===== config.mk =====
export PLATFORM = asap7
export DESIGN_NAME = sigdel_decimator
export DESIGN_NICKNAME = d
export VERILOG_FILES = /design/src/rtl/sigdel_pkg.sv /design/src/rtl/cic_integrator.sv /design/src/rtl/sigdel_decimator.sv
export SDC_FILE = /design/constraint.sdc
export NUM_CORES = 1
export LEC_CHECK = 0
export ABC_AREA = 1
export BUFFER_PORTS_ARGS = -buffer_cell BUFx2_ASAP7_75t_R
export CAP_MARGIN = 20
export CORE_ASPECT_RATIO = 0.7
export CORE_MARGIN = 2.5
export CORE_UTILIZATION = 55
export CORNER = TC
export DETAILED_ROUTE_END_ITERATION = 8
export GPL_ROUTABILITY_DRIVEN = 0
export PLACE_DENSITY = 0.7
export SYNTH_ARGS = -nofsm -noshare
export SYNTH_HDL_FRONTEND = slang
export SYNTH_SLANG_ARGS = --single-unit

===== constraint.sdc =====
# times in ps, capacitances in fF
create_clock -name clk -period 2690 [get_ports clk]
set_input_delay 538 -clock clk [delete_from_list [all_inputs] [get_ports clk]]
set_output_delay 538 -clock clk [all_outputs]
set_load 5 [all_outputs]

===== src/rtl/sigdel_pkg.sv =====
// Shared constants and width helper for the sigma-delta CIC decimator.
package sigdel_pkg;

    localparam int unsigned CIC_ORDER     = 3;
    localparam int unsigned OUT_W         = 16;
    localparam int unsigned DECIM_DEFAULT = 64;

    // Bit growth of an order-N CIC with unit differential delay, plus the input sign bit.
    function automatic int unsigned cic_width(input int unsigned decim);
        return CIC_ORDER * $clog2(decim) + 1;
    endfunction

endpackage


===== src/rtl/cic_integrator.sv =====
// One CIC integrator stage: wrap-around W-bit accumulator that advances only when enabled.
module cic_integrator #(
    parameter int unsigned W = 19
) (
    input  logic         clk,
    input  logic         rst,
    input  logic         en,
    input  logic [W-1:0] din,
    output logic [W-1:0] sum
);

    logic [W-1:0] acc_q;

    // Updated value is exposed so the next stage sees it within the same accepted bit.
    assign sum = acc_q + din;

    always_ff @(posedge clk or negedge rst) begin
        if (!rst) begin
            acc_q <= '0;
        end else if (en) begin
            acc_q <= sum;
        end
    end

endmodule


===== src/rtl/sigdel_decimator.sv =====
// 3rd-order CIC decimator turning a 1-bit sigma-delta stream into 16-bit signed PCM.
// Build option SIGDEL_DEC_SAT_EN: saturate the scaled result instead of truncating it.
module sigdel_decimator
    import sigdel_pkg::*;
#(
    parameter int unsigned DECIM = DECIM_DEFAULT
) (
    input  logic                    clk,
    input  logic                    rst,
    input  logic                    bit_in,
    input  logic                    bit_valid,
    output logic signed [OUT_W-1:0] out_sample,
    output logic                    out_valid,
    input  logic                    out_ready,
    output logic                    overrun
);

    localparam int unsigned W     = cic_width(DECIM);
    localparam int unsigned PW    = $clog2(DECIM);
    localparam int unsigned SHIFT = W - OUT_W;

    if (DECIM != 32 && DECIM != 64 && DECIM != 128) begin : g_bad_decim
        $error("sigdel_decimator: DECIM must be 32, 64 or 128");
    end

    // ---------------------------------------------------------------- integrators
    logic [PW-1:0]                phase_q;
    logic                         tick;
    logic [CIC_ORDER:0][W-1:0]    isum;

    assign tick    = bit_valid && (phase_q == PW'(DECIM - 1));
    assign isum[0] = bit_in ? W'(1) : {W{1'b1}};

    for (genvar g = 0; g < CIC_ORDER; g++) begin : g_int
        cic_integrator #(
            .W (W)
        ) u_int (
            .clk (clk),
            .rst (rst),
            .en  (bit_valid),
            .din (isum[g]),
            .sum (isum[g+1])
        );
    end

    always_ff @(posedge clk or negedge rst) begin
        if (!rst) begin
            phase_q <= '0;
        end else if (bit_valid) begin
            phase_q <= phase_q + 1'b1;
        end
    end

    // ---------------------------------------------------------------- combs
    logic [W-1:0] c0, c1, c2, c3;
    logic [W-1:0] d0_q, d1_q, d2_q;
    logic [W-1:0] comb_q;
    logic         load_q;

    assign c0 = isum[CIC_ORDER];
    assign c1 = c0 - d0_q;
    assign c2 = c1 - d1_q;
    assign c3 = c2 - d2_q;

    always_ff @(posedge clk or negedge rst) begin
        if (!rst) begin
            d0_q   <= '0;
            d1_q   <= '0;
            d2_q   <= '0;
            comb_q <= '0;
            load_q <= 1'b0;
        end else begin
            load_q <= tick;
            if (tick) begin
                d0_q   <= c0;
                d1_q   <= c1;
                d2_q   <= c2;
                comb_q <= c3;
            end
        end
    end

    // ---------------------------------------------------------------- scaling
    logic [OUT_W-1:0] scaled;

`ifdef SIGDEL_DEC_SAT_EN
    localparam logic [W-1:0]   WMIN = {1'b1, {(W-1){1'b0}}};
    localparam logic signed [W:0] SMAX = {{(W-OUT_W+1){1'b0}}, 1'b0, {(OUT_W-1){1'b1}}};
    localparam logic signed [W:0] SMIN = {{(W-OUT_W+1){1'b1}}, 1'b1, {(OUT_W-1){1'b0}}};

    logic              last_bit_q;
    logic signed [W:0] wide;
    logic signed [W:0] shifted;

    always_ff @(posedge clk or negedge rst) begin
        if (!rst) begin
            last_bit_q <= 1'b0;
        end else if (tick) begin
            last_bit_q <= bit_in;
        end
    end

    // Full-scale +2^(W-1) aliases to the most negative W-bit code; the newest bit has
    // nonzero weight in every output, so it tells all-ones from all-zeros.
    always_comb begin
        wide = $signed({comb_q[W-1], comb_q});
        if (comb_q == WMIN && last_bit_q) begin
            wide = $signed({1'b0, comb_q});
        end
        shifted = wide >>> SHIFT;
        if (shifted > SMAX) begin
            scaled = SMAX[OUT_W-1:0];
        end else if (shifted < SMIN) begin
            scaled = SMIN[OUT_W-1:0];
        end else begin
            scaled = shifted[OUT_W-1:0];
        end
    end
`else
    logic unused_comb_lsbs;

    // Arithmetic shift by W-16 then truncation keeps exactly the top 16 bits.
    assign scaled           = comb_q[W-1 -: OUT_W];
    assign unused_comb_lsbs = ^comb_q;
`endif

    // ---------------------------------------------------------------- output register
    logic [OUT_W-1:0] out_sample_q;
    logic             out_valid_q;
    logic             overrun_q;

    always_ff @(posedge clk or negedge rst) begin
        if (!rst) begin
            out_sample_q <= '0;
            out_valid_q  <= 1'b0;
            overrun_q    <= 1'b0;
        end else begin
            overrun_q <= load_q && out_valid_q && !out_ready;
            if (load_q) begin
                out_sample_q <= scaled;
                out_valid_q  <= 1'b1;
            end else if (out_ready) begin
                out_valid_q  <= 1'b0;
            end
        end
    end

    assign out_sample = out_sample_q;
    assign out_valid  = out_valid_q;
    assign overrun    = overrun_q;

endmodule

==> impl_results.md, run 1 <==
* Status: finished, final reports clean
* Largest net degree at the start of global routing at ~110
* Reg2reg setup slack at ~1400 ps
* DP HPWL at between 2000 and 2500 um
* Yosys reg bits at 155
* IO buf count at 22
* Post-synth top flop: DFFASRHQNx1
* Clock sinks at 155
* Final Cycle Share at 64.8%
* DIE HEIGHT at 20.4 um
* Crit path time final at around 1700 ps
* Resized cells post-CTS at 0
* Slew @ Worst Pin at about 230 ps
* Count of cell types in the netlist at 34
* Layout cell share with drive strength beyond 1 at between 10% and 20%
* FFs w/ async S/R, synth at 100%
* Crit end category: flop
* Critical-path top delay cell: FAx1
* Hold WC Path Type: flop to flop
* Setup CP Type: primary input to flop
* Max Fanout on Critical Path at 23
* Synth area leaders: DFFASRHQNx1, NOR2x1, AOI21x1
* Row cnt at 56
* Worst slew margin at 29.5%
* Initial Util at a little under three fifths
* Area Overhead vs Synth at 9.98%
* Ports at 23
* Total grt overflow at 0
* WP data required at 2745 ps
* ANT cells at 0
* Final instance area at approximately 200 um^2
* Most used cell, CP: FAx1
* First-pass GRT wire length at between 5000 and 6000 um
* R2R depth at 33
* Die area at 550 um^2
* Register area share after synthesis at roughly a third
* CTS Buf Count at 17
* Core ar. at about 330 um^2
* Routed via count at ~12000
* Critical hold path startpoint: d2_q[10]
* Crit. Startpoint: bit_in
* Mapped Cells at between 1000 and 1500
* Initial DRC count at between 200 and 300
* ANT nets after route at 0
* # Post-CTS Setup Buffers at 0
* Fmax at 0.573 GHz
* Post-CTS Hold Buffers at 0
* Final Hold Fails at 0
* Setup-failing EPs final at 0
* Crit path to: comb_q[18]
* Top cell type's share of synthesized area at between 30% and 40%
* Post-Route Setup TNS at 0 ps
* Syn. warnings at 1
* Worst-Skew Late Latency at approximately 84 ps
* Via density at between 6 and 7
* Setup crit start kind: primary input
* Delay of the slowest cell on the worst path at about 120 ps
* GRT Total Usage at under 10%
* Top-count cell post-synth: NOR2x1
* Critical R2R Launch: g_int[0].u_int.acc_q[0]
* RSZ-0062 raised after global routing: false
* Avg Cell Area, Syn at between 0.1 and 0.15 um^2
* Synthesized area at ~190 um^2
* Clock slew at reported path FFs at roughly 14 ps
* Max Transition Viols Final at 0
* Fin util at just over 60%
* First-pass iteration count of the detailed router at 3
* Synth area leader: DFFASRHQNx1
* Max Buffers Root-to-Sink at 2
* Root buffer cell: BUFx8
* Max Cap Violations at 0
* CP arrival at around 1800 ps
* DP Area at 195 um^2
* # nets final at 1673
* Clock Skew at ~9.5 ps
* Final WL at 2920 um
* TritonCTS clock tree: built
* Hold depth at 1
* CTS H-tree depth at 4
* Die W at between 20 and 30 um
* Crit Reg-Reg Endpoint: comb_q[18]
* # DRC at 0
* Vias in the first global route at about 11000
* Drt wl/cell at approximately 1.7 um
* Post-synth top cells: NOR2x1, INVx1, AO21x1
-- cells by family (layout without fill, tap and decap cells) --
| group | Yosys count | in the layout | share of synthesized area [%] |
|---|---|---|---|
| adder cells (fa/ha/maj) | 39 | 39 | 4.05 |
| AO/OA/AOI/OAI | 407 | 407 | 23.0 |
| buffers and inverters | 281 | 303 | 7.34 |
| flip-flops | 155 | 155 | 31.6 |
| other | 1 | 155 | 0.0235 |
| AND/OR/NAND/NOR | 476 | 476 | 24.1 |
| XOR/XNOR | 113 | 113 | 9.82 |
-- sequential cells by signal (all words and copies together) (netlist names) --
signal and count:
d2_q 19, load_q 1, comb_q 16, phase_q 6
out_sample 16, d0_q 19, overrun 1, out_valid 1
d1_q 19, g_int.u_int.acc_q 57
-- layer usage --
metal	global-route usage (%)	vias up	wire length, um
M7	0	-	0
M6	0	0	0
M5	1.14	0	44
M4	1.56	51	195
M3	13.7	392	1460
M2	16.3	6709	1220
M1	-	4701	-
-- area by class of cell --
cell class / instances / area (um^2)
Fill cell: 1768 / 127
Multi-Input combinational cell: 1035 / 113
Sequential cell: 155 / 58.8
Inverter: 243 / 10.8
Tie cell: 155 / 6.78
Clock buffer: 17 / 5.31
Clock inverter: 15 / 3.44
Tap cell: 112 / 3.27
Timing Repair Buffer: 28 / 2.62
-- metrics by stage --
| step | hold slack, ps | cells | worst slack (ps) |
|---|---|---|---|
| global placement | 56.3 | 1727 | 867 |
| detailed placement | 56.6 | 1727 | 852 |
| global route | 57.5 | 1760 | 856 |
| floorplan | 54.8 | 1626 | 1053 |
| CTS | 56.2 | 1759 | 937 |
| finish | 56.7 | 1760 | 946 |
-- worst min path at each step --
| stage | to |
|---|---|
| 6_report | d2_q[10] |
| 3_3_place_gp | d2_q[10] |
| 4_1_cts | d2_q[10] |
| 2_1_floorplan | d2_q[10] |
| 5_1_grt | d2_q[10] |
| 3_5_place_dp | d2_q[10] |
-- cells in the final DEF (no fill, tap or decap), types with 3 or more instances in the layout --
cell type    Yosys  layout
MAJx2            6       6
AO21x1         157     157
FAx1            33      33
XOR2x1           8       8
BUFx2           36      21
NOR2x1         243     243
NAND2x1        135     135
NOR3x1           9       9
NAND3x1         21      21
INVx2            5       7
CKINVDCx10       0       4
OR3x1            3       3
OR2x2            7       7
XOR2x2          84      84
TIEHIx1          1     155
NAND2x2          9       9
AOI21x1        124     124
BUFx3            1       3
NOR2x2           3       3
OAI21x1        103     103
BUFx16f          0      16
INVx8            0       3
AND3x1          10      10
DFFASRHQNx1    155     155
OA21x2          17      17
INVx1          236     234
AND2x2          34      34
XNOR2x2         21      21
-- critical path, delay by kind of cell --
family	cells	cell delay, ps
buffers and inverters	7	185
AO/OA/AOI/OAI	10	206
AND/OR/NAND/NOR	2	29
XOR/XNOR	1	30
adder cells (fa/ha/maj)	14	803
Power of run 1 is not shown: default switching activity piles up to over one toggle a cycle in this logic, so the estimate is an artifact.
==> inputs of run 2 (changes only) <==
--- a/config.mk
+++ b/config.mk
@@ -5,7 +5,7 @@
 export SDC_FILE = /design/constraint.sdc
 export NUM_CORES = 1
 export LEC_CHECK = 0
-export ABC_AREA = 1
+export ABC_AREA = 0
 export BUFFER_PORTS_ARGS = -buffer_cell BUFx2_ASAP7_75t_R
 export CAP_MARGIN = 20
 export CORE_ASPECT_RATIO = 0.7
@@ -14,7 +14,7 @@
 export CORNER = TC
 export DETAILED_ROUTE_END_ITERATION = 8
 export GPL_ROUTABILITY_DRIVEN = 0
-export PLACE_DENSITY = 0.7
+export PLACE_DENSITY = 0.71
 export SYNTH_ARGS = -nofsm -noshare
 export SYNTH_HDL_FRONTEND = slang
 export SYNTH_SLANG_ARGS = --single-unit
==> constraint.sdc (replaced) <==
# times in ps, capacitances in fF
create_clock -name clk -period 1615 [get_ports clk]
set_input_delay 323 -clock clk [delete_from_list [all_inputs] [get_ports clk]]
set_output_delay 323 -clock clk [all_outputs]
set_load 5 [all_outputs]
==> impl_results.md, run 2 <==
* Status: finished, final reports clean
* Most frequent cells in the layout: DFFASRHQNx1, TIEHIx1, INVx1
* Row cnt at 54 (-3.6%)
* Worst-Skew Late Latency at 88 ps (+5 ps)
* Initial Util at 56.3% (+0.26 points)
* Clock sinks at 155 (unchanged)
* Layout cell share with drive strength beyond 1 at 34.9% (+20 points)
* IO buf count at 22 (unchanged)
* Routed via count at 11000 (-7.3%)
* CP arrival at 1624 ps (-175 ps)
* Resized cells post-CTS at 0 (unchanged)
* Setup-failing EPs final at 0 (unchanged)
* GRT Total Usage at 6.52% (-0.22 points)
* Mapped Cells at 1234 (-16%)
* WP data required at 1677 ps (-1068 ps)
* Critical-path top delay cell: FAx1
* Drt wl/cell at 1.83 um (+11%)
* Hold WC Path Type: flop to flop
* CTS Buf Count at 17 (unchanged)
* RSZ-0062 raised after global routing: false
* Final WL at 2770 um (-5.2%)
* Worst slew margin at 28.2% (-1.3 points)
* Fmax at 0.640 GHz
* Setup crit start kind: primary input
* Largest Register: g_int.u_int.acc_q
* Yosys reg bits at 155 (unchanged)
* Max reg flops at 57 (unchanged)
* Post-CTS Hold Buffers at 0 (unchanged)
* Clock Skew at 7.42 ps (-2.08 ps)
* Syn. warnings at 1 (unchanged)
* DP HPWL at 1980 um (-10%)
* Synth area leaders: DFFASRHQNx1, XNOR2x2, OA21x2
* Die area at 523 um^2 (-4.9%)
* Synth area leader: DFFASRHQNx1
* Die W at 26.3 um (-2.6%)
* # Post-CTS Setup Buffers at 0 (unchanged)
* Crit end category: flop
* Crit path time final at around 1600 ps
* Max Buffers Root-to-Sink at 2 (unchanged)
* Max Fanout on Critical Path at 3 (-87%)
* Post-synth top flop: DFFASRHQNx1
* Hold WS at 59.4 ps (+2.70 ps)
* Max Transition Viols Final at 0 (unchanged)
* Vias in the first global route at 9847 (-11%)
* Via density at 7.28 (+8.2%)
* Count of cell types in the netlist at 46 (+35%)
* FFs w/ async S/R, synth at 100% (unchanged)
* Root buffer cell: BUFx4
* Ports at 23 (unchanged)
* Clock slew at reported path FFs at 17 ps (+3 ps)
* ANT cells at 0 (unchanged)
* Max Cap Violations at 0 (unchanged)
* # DRC at 0 (unchanged)
* Avg Cell Area, Syn at 0.141 um^2 (+12%)
* Post-synth top cells: DFFASRHQNx1, INVx1, NAND2x1
* Fin util at 60.9% (-0.79 points)
* TritonCTS clock tree: built
* Initial DRC count at 303 (+7.8%)
* Final Hold Fails at 0 (unchanged)
* Top-count cell post-synth: DFFASRHQNx1
* ANT nets after route at 0 (unchanged)
* Total grt overflow at 0 (unchanged)
* Area Overhead vs Synth at 8.08%
* Synthesized area at 174 um^2 (-6.2%)
* Core ar. at 309 um^2 (-6.7%)
* CTS H-tree depth at 4 (unchanged)
* Most used cell, CP: FAx1
* Slew @ Worst Pin at 230 ps (+4.14 ps)
* # nets final at 1425 (-15%)
* Largest net degree at the start of global routing at 70 (-37%)
* Delay of the slowest cell on the worst path at 112 ps (-6 ps)
* DIE HEIGHT at 19.9 um (-2.4%)
* Register area share after synthesis at 33.7% (+2.1 points)
* Setup CP Type: primary input to flop
* Final Cycle Share at 96.7%
* Top cell type's share of synthesized area at 33.7% (+2.1 points)
* First-pass iteration count of the detailed router at 6 (+3)
* First-pass GRT wire length at 4650 um (-8.0%)
[run 2: metrics by stage]
stage | setup TNS [ps] | area [um^2] | std cells | setup slack (ps)
after global routing | 0 | 188 | 1508 | 12.5
final | 0 | 188 | 1508 | 52.5
after global placement | -23.5 | 182 | 1476 | -23.5
after detailed placement | -39.1 | 182 | 1476 | -39.1
after floorplan | 0 | 181 | 1388 | 0.866
after CTS | 0 | 188 | 1508 | 45.9
[run 2: cell type report]
| class | count | area (um^2) |
|---|---|---|
| clock buffers | 20 | 3.95 |
| flip-flops and latches | 155 | 58.8 |
| inverters | 132 | 5.82 |
| repair buffers | 42 | 3.38 |
| well taps | 108 | 3.15 |
| multi-input cells | 884 | 104 |
| clock inverters | 12 | 2.06 |
| fillers | 1553 | 121 |
| tie cells | 155 | 6.78 |
[run 2: path summary, 6_finish.rpt]
| check | from | endpoint | slack, ps | cells after the start |
|---|---|---|---|---|
| setup / recovery | bit_in | comb_q[18] | 53 | 37 |
| hold / removal | out_valid | out_valid | 59 | 1 |
| setup reg to reg | g_int[0].u_int.acc_q[0] | comb_q[18] | 190 | 36 |
| hold reg to reg | out_valid | out_valid | 59 | 1 |
| max in group asynchronous | rst | d2_q[4] | 1119 | 3 |
| min in group asynchronous | rst | phase_q[1] | 244 | 1 |
[run 2: cell families after synthesis]
family,after synthesis,share of synthesized area [%]
and+or+nand+nor,362,19.4
other,1,0.0251
DFF,155,33.7
AOI/OAI and AO/OA,295,19.7
xor gates and xnor gates,137,12.7
buffers and inverters,194,6.32
adders and majority gates,90,8.16
[run 2: routing by layer]
layer / wire length [um] / vias to the layer above / GRT usage [%]
M7: 0 / - / 0
M6: 0 / 0 / 0
M5: 46 / 0 / 1.39
M4: 205 / 43 / 1.48
M3: 1360 / 454 / 12.6
M2: 1150 / 6266 / 16.2
M1: - / 4222 / -
[run 2: critical path: cells and delay by family]
family | cells | cell delay (ps)
compound gates | 3 | 73
simple gates | 1 | 22
buf+inv | 9 | 193
fa+ha+maj | 20 | 895
xor+xnor | 4 | 113
Power of run 2 is left out for the same reason.
==> inputs of run 3 (changes only) <==
--- a/config.mk
+++ b/config.mk
@@ -8,10 +8,11 @@
 export ABC_AREA = 0
 export BUFFER_PORTS_ARGS = -buffer_cell BUFx2_ASAP7_75t_R
 export CAP_MARGIN = 20
-export CORE_ASPECT_RATIO = 0.7
+export CORE_ASPECT_RATIO = 1.1
 export CORE_MARGIN = 2.5
 export CORE_UTILIZATION = 55
 export CORNER = TC
+export CTS_CLUSTER_SIZE = 20
 export DETAILED_ROUTE_END_ITERATION = 8
 export GPL_ROUTABILITY_DRIVEN = 0
 export PLACE_DENSITY = 0.71
==> impl_results.md, run 3 (synthesis results as in run 2) <==
* Setup WS post-layout at 62.6 ps (+10.1 ps)
* Root buffer cell: BUFx4
* Crit end category: flop
* TritonCTS clock tree: built
* Via density at 7.09 (-2.6%)
* Hold WS at 61.2 ps (+1.77 ps)
* DP Area at 183 um^2 (+0.34%)
* Wire length on M2 at 1140 um (-1.6%)
* Row cnt at 68 (+26%)
* # DRC at 0 (unchanged)
* Slew @ Worst Pin at 261 ps (+31.4 ps)
* ANT cells at 0 (unchanged)
* Resized cells post-CTS at 0 (unchanged)
* Final WL at 2770 um (unchanged)
* First-pass GRT wire length at 4660 um (+0.19%)
* M3 wire len at 1480 um (+8.7%)
* Max Buffers Root-to-Sink at 2 (unchanged)
* Final Cycle Share at 96.1% (-0.62 points)
* IO buf count at 22 (unchanged)
* Max Transition Viols Final at 0 (unchanged)
* Max Cap Violations at 0 (unchanged)
* Worst slack, placed at -44.7 ps (-5.54 ps)
* ANT nets after route at 0 (unchanged)
* Die area at 520 um^2 (-0.50%)
* Fmax at 0.644 GHz (+0.65%)
* Delay of the slowest cell on the worst path at 111 ps (about the same)
* Max Fanout on Critical Path at 3 (unchanged)
* Status: finished, final reports clean
* Worst-Skew Late Latency at 86 ps (-2 ps)
* Setup CP Type: primary input to flop
* CTS H-tree depth at 4 (unchanged)
* GRT Total Usage at 6.53% (+0.0081 points)
* Final instance area at 188 um^2 (-0.15%)
* Setup-failing EPs final at 0 (unchanged)
* DP HPWL at 2000 um (+0.84%)
* Setup crit start kind: primary input
* Critical-path top delay cell: FAx1
* Largest Register: g_int.u_int.acc_q
* RSZ-0062 raised after global routing: false
* Most used cell, CP: FAx1
* Max reg flops at 57 (unchanged)
* DR WL M4 at 126 um (-39%)
* Core ar. at 310 um^2 (+0.29%)
* Most frequent cells in the layout: DFFASRHQNx1, TIEHIx1, INVx1
* Ports at 23 (unchanged)
* Worst slew margin at 18.4% (-9.8 points)
* Largest net degree at the start of global routing at 100 (+43%)
* Area Overhead vs Synth at 7.93%
* Total grt overflow at 0 (unchanged)
* CTS Buf Count at 17 (unchanged)
* Layout cell share with drive strength beyond 1 at 34.8% (-0.14 points)
* Max layer used: M5
* Initial DRC count at 309 (+2.0%)
* Hold WC Path Type: flop to flop
* Clock slew at reported path FFs at 16 ps (-2 ps)
* CP arrival at 1613 ps (-12 ps)
* Initial Util at 56.1% (-0.16 points)
* Vias in the first global route at 10100 (+2.5%)
* Drt wl/cell at 1.80 um (-1.6%)
* DIE HEIGHT at 23.7 um (+19%)
* First-pass iteration count of the detailed router at 4 (-2)
* Final Hold Fails at 0 (unchanged)
* Crit path time final at 1552 ps (-10.1 ps)
* # nets final at 1424 (-0.070%)
* Die W at 22.0 um (-16%)
* WP data required at 1675 ps (about the same)
* Clock Skew at 6.46 ps (-0.961 ps)
* Routed via count at 10900 (-1.0%)
* Clock sinks at 155 (unchanged)
## run 3: cell types whose count changed in the layout (fill, tap and decap cells not counted)
| cell | previous run | this run |
|---|---|---|
| INVx3 | 2 | 3 |
| CKINVDCx5p33 | 4 | 0 |
| BUFx2 | 21 | 22 |
| BUFx3 | 20 | 18 |
| INVx5 | 3 | 2 |
| INVx6 | 2 | 1 |
| BUFx10 | 18 | 19 |
| INVx4 | 1 | 2 |
| BUFx6f | 0 | 1 |
## run 3: metrics by stage
stage / setup TNS, ps / util [%] / std cells
6_report: 0 / 60.6 / 1533
5_1_grt: 0 / 60.6 / 1533
4_1_cts: 0 / 60.5 / 1531
3_5_place_dp: -44.7 / 58.9 / 1501
3_3_place_gp: -36.1 / 58.9 / 1501
2_1_floorplan: 0 / - / 1388
## run 3: worst max-delay path: cells and delay by family
family,cells,cell delay [ps]
xor gates and xnor gates,4,115
adders and majority gates,20,880
AOI/OAI and AO/OA,3,73
and+or+nand+nor,1,21
buffers and inverters,9,196
## run 3: what timing repair did
| action | in CTS | in global routing |
|---|---|---|
| setup endpoints to repair | 0 | 1 |
| hold buffers | 0 | 0 |
| setup buffers | 0 | 2 |
## run 3: final cells by class
| class | instances | area [um^2] |
|---|---|---|
| clock inverters | 8 | 0.714 |
| tie cells | 155 | 6.78 |
| fillers | 1646 | 122 |
| flip-flops and latches | 155 | 58.8 |
| inverters | 132 | 5.82 |
| multi-input cells | 884 | 104 |
| repair buffers | 41 | 3.35 |
| well taps | 136 | 3.97 |
| clock buffers | 22 | 4.23 |
## run 3: layer usage
layer / vias up / global-route usage [%]
M7: - / 0
M6: 0 / 0
M5: 0 / 1.10
M4: 27 / 1.25
M3: 337 / 14.0
M2: 6295 / 15.1
M1: 4215 / -
## run 3: final timing paths
| check | from | to | slack [ps] | depth (start not counted) |
|---|---|---|---|---|
| setup / recovery | bit_in | comb_q[18] | 63 | 37 |
| min in group asynchronous | rst | out_sample[0] | 273 | 1 |
| setup reg to reg | g_int[0].u_int.acc_q[0] | comb_q[18] | 204 | 36 |
| hold reg to reg | out_valid | out_valid | 61 | 1 |
| hold / removal | out_valid | out_valid | 61 | 1 |
| max in group asynchronous | rst | d0_q[7] | 1141 | 2 |
Power of run 3 is left out for the same reason.
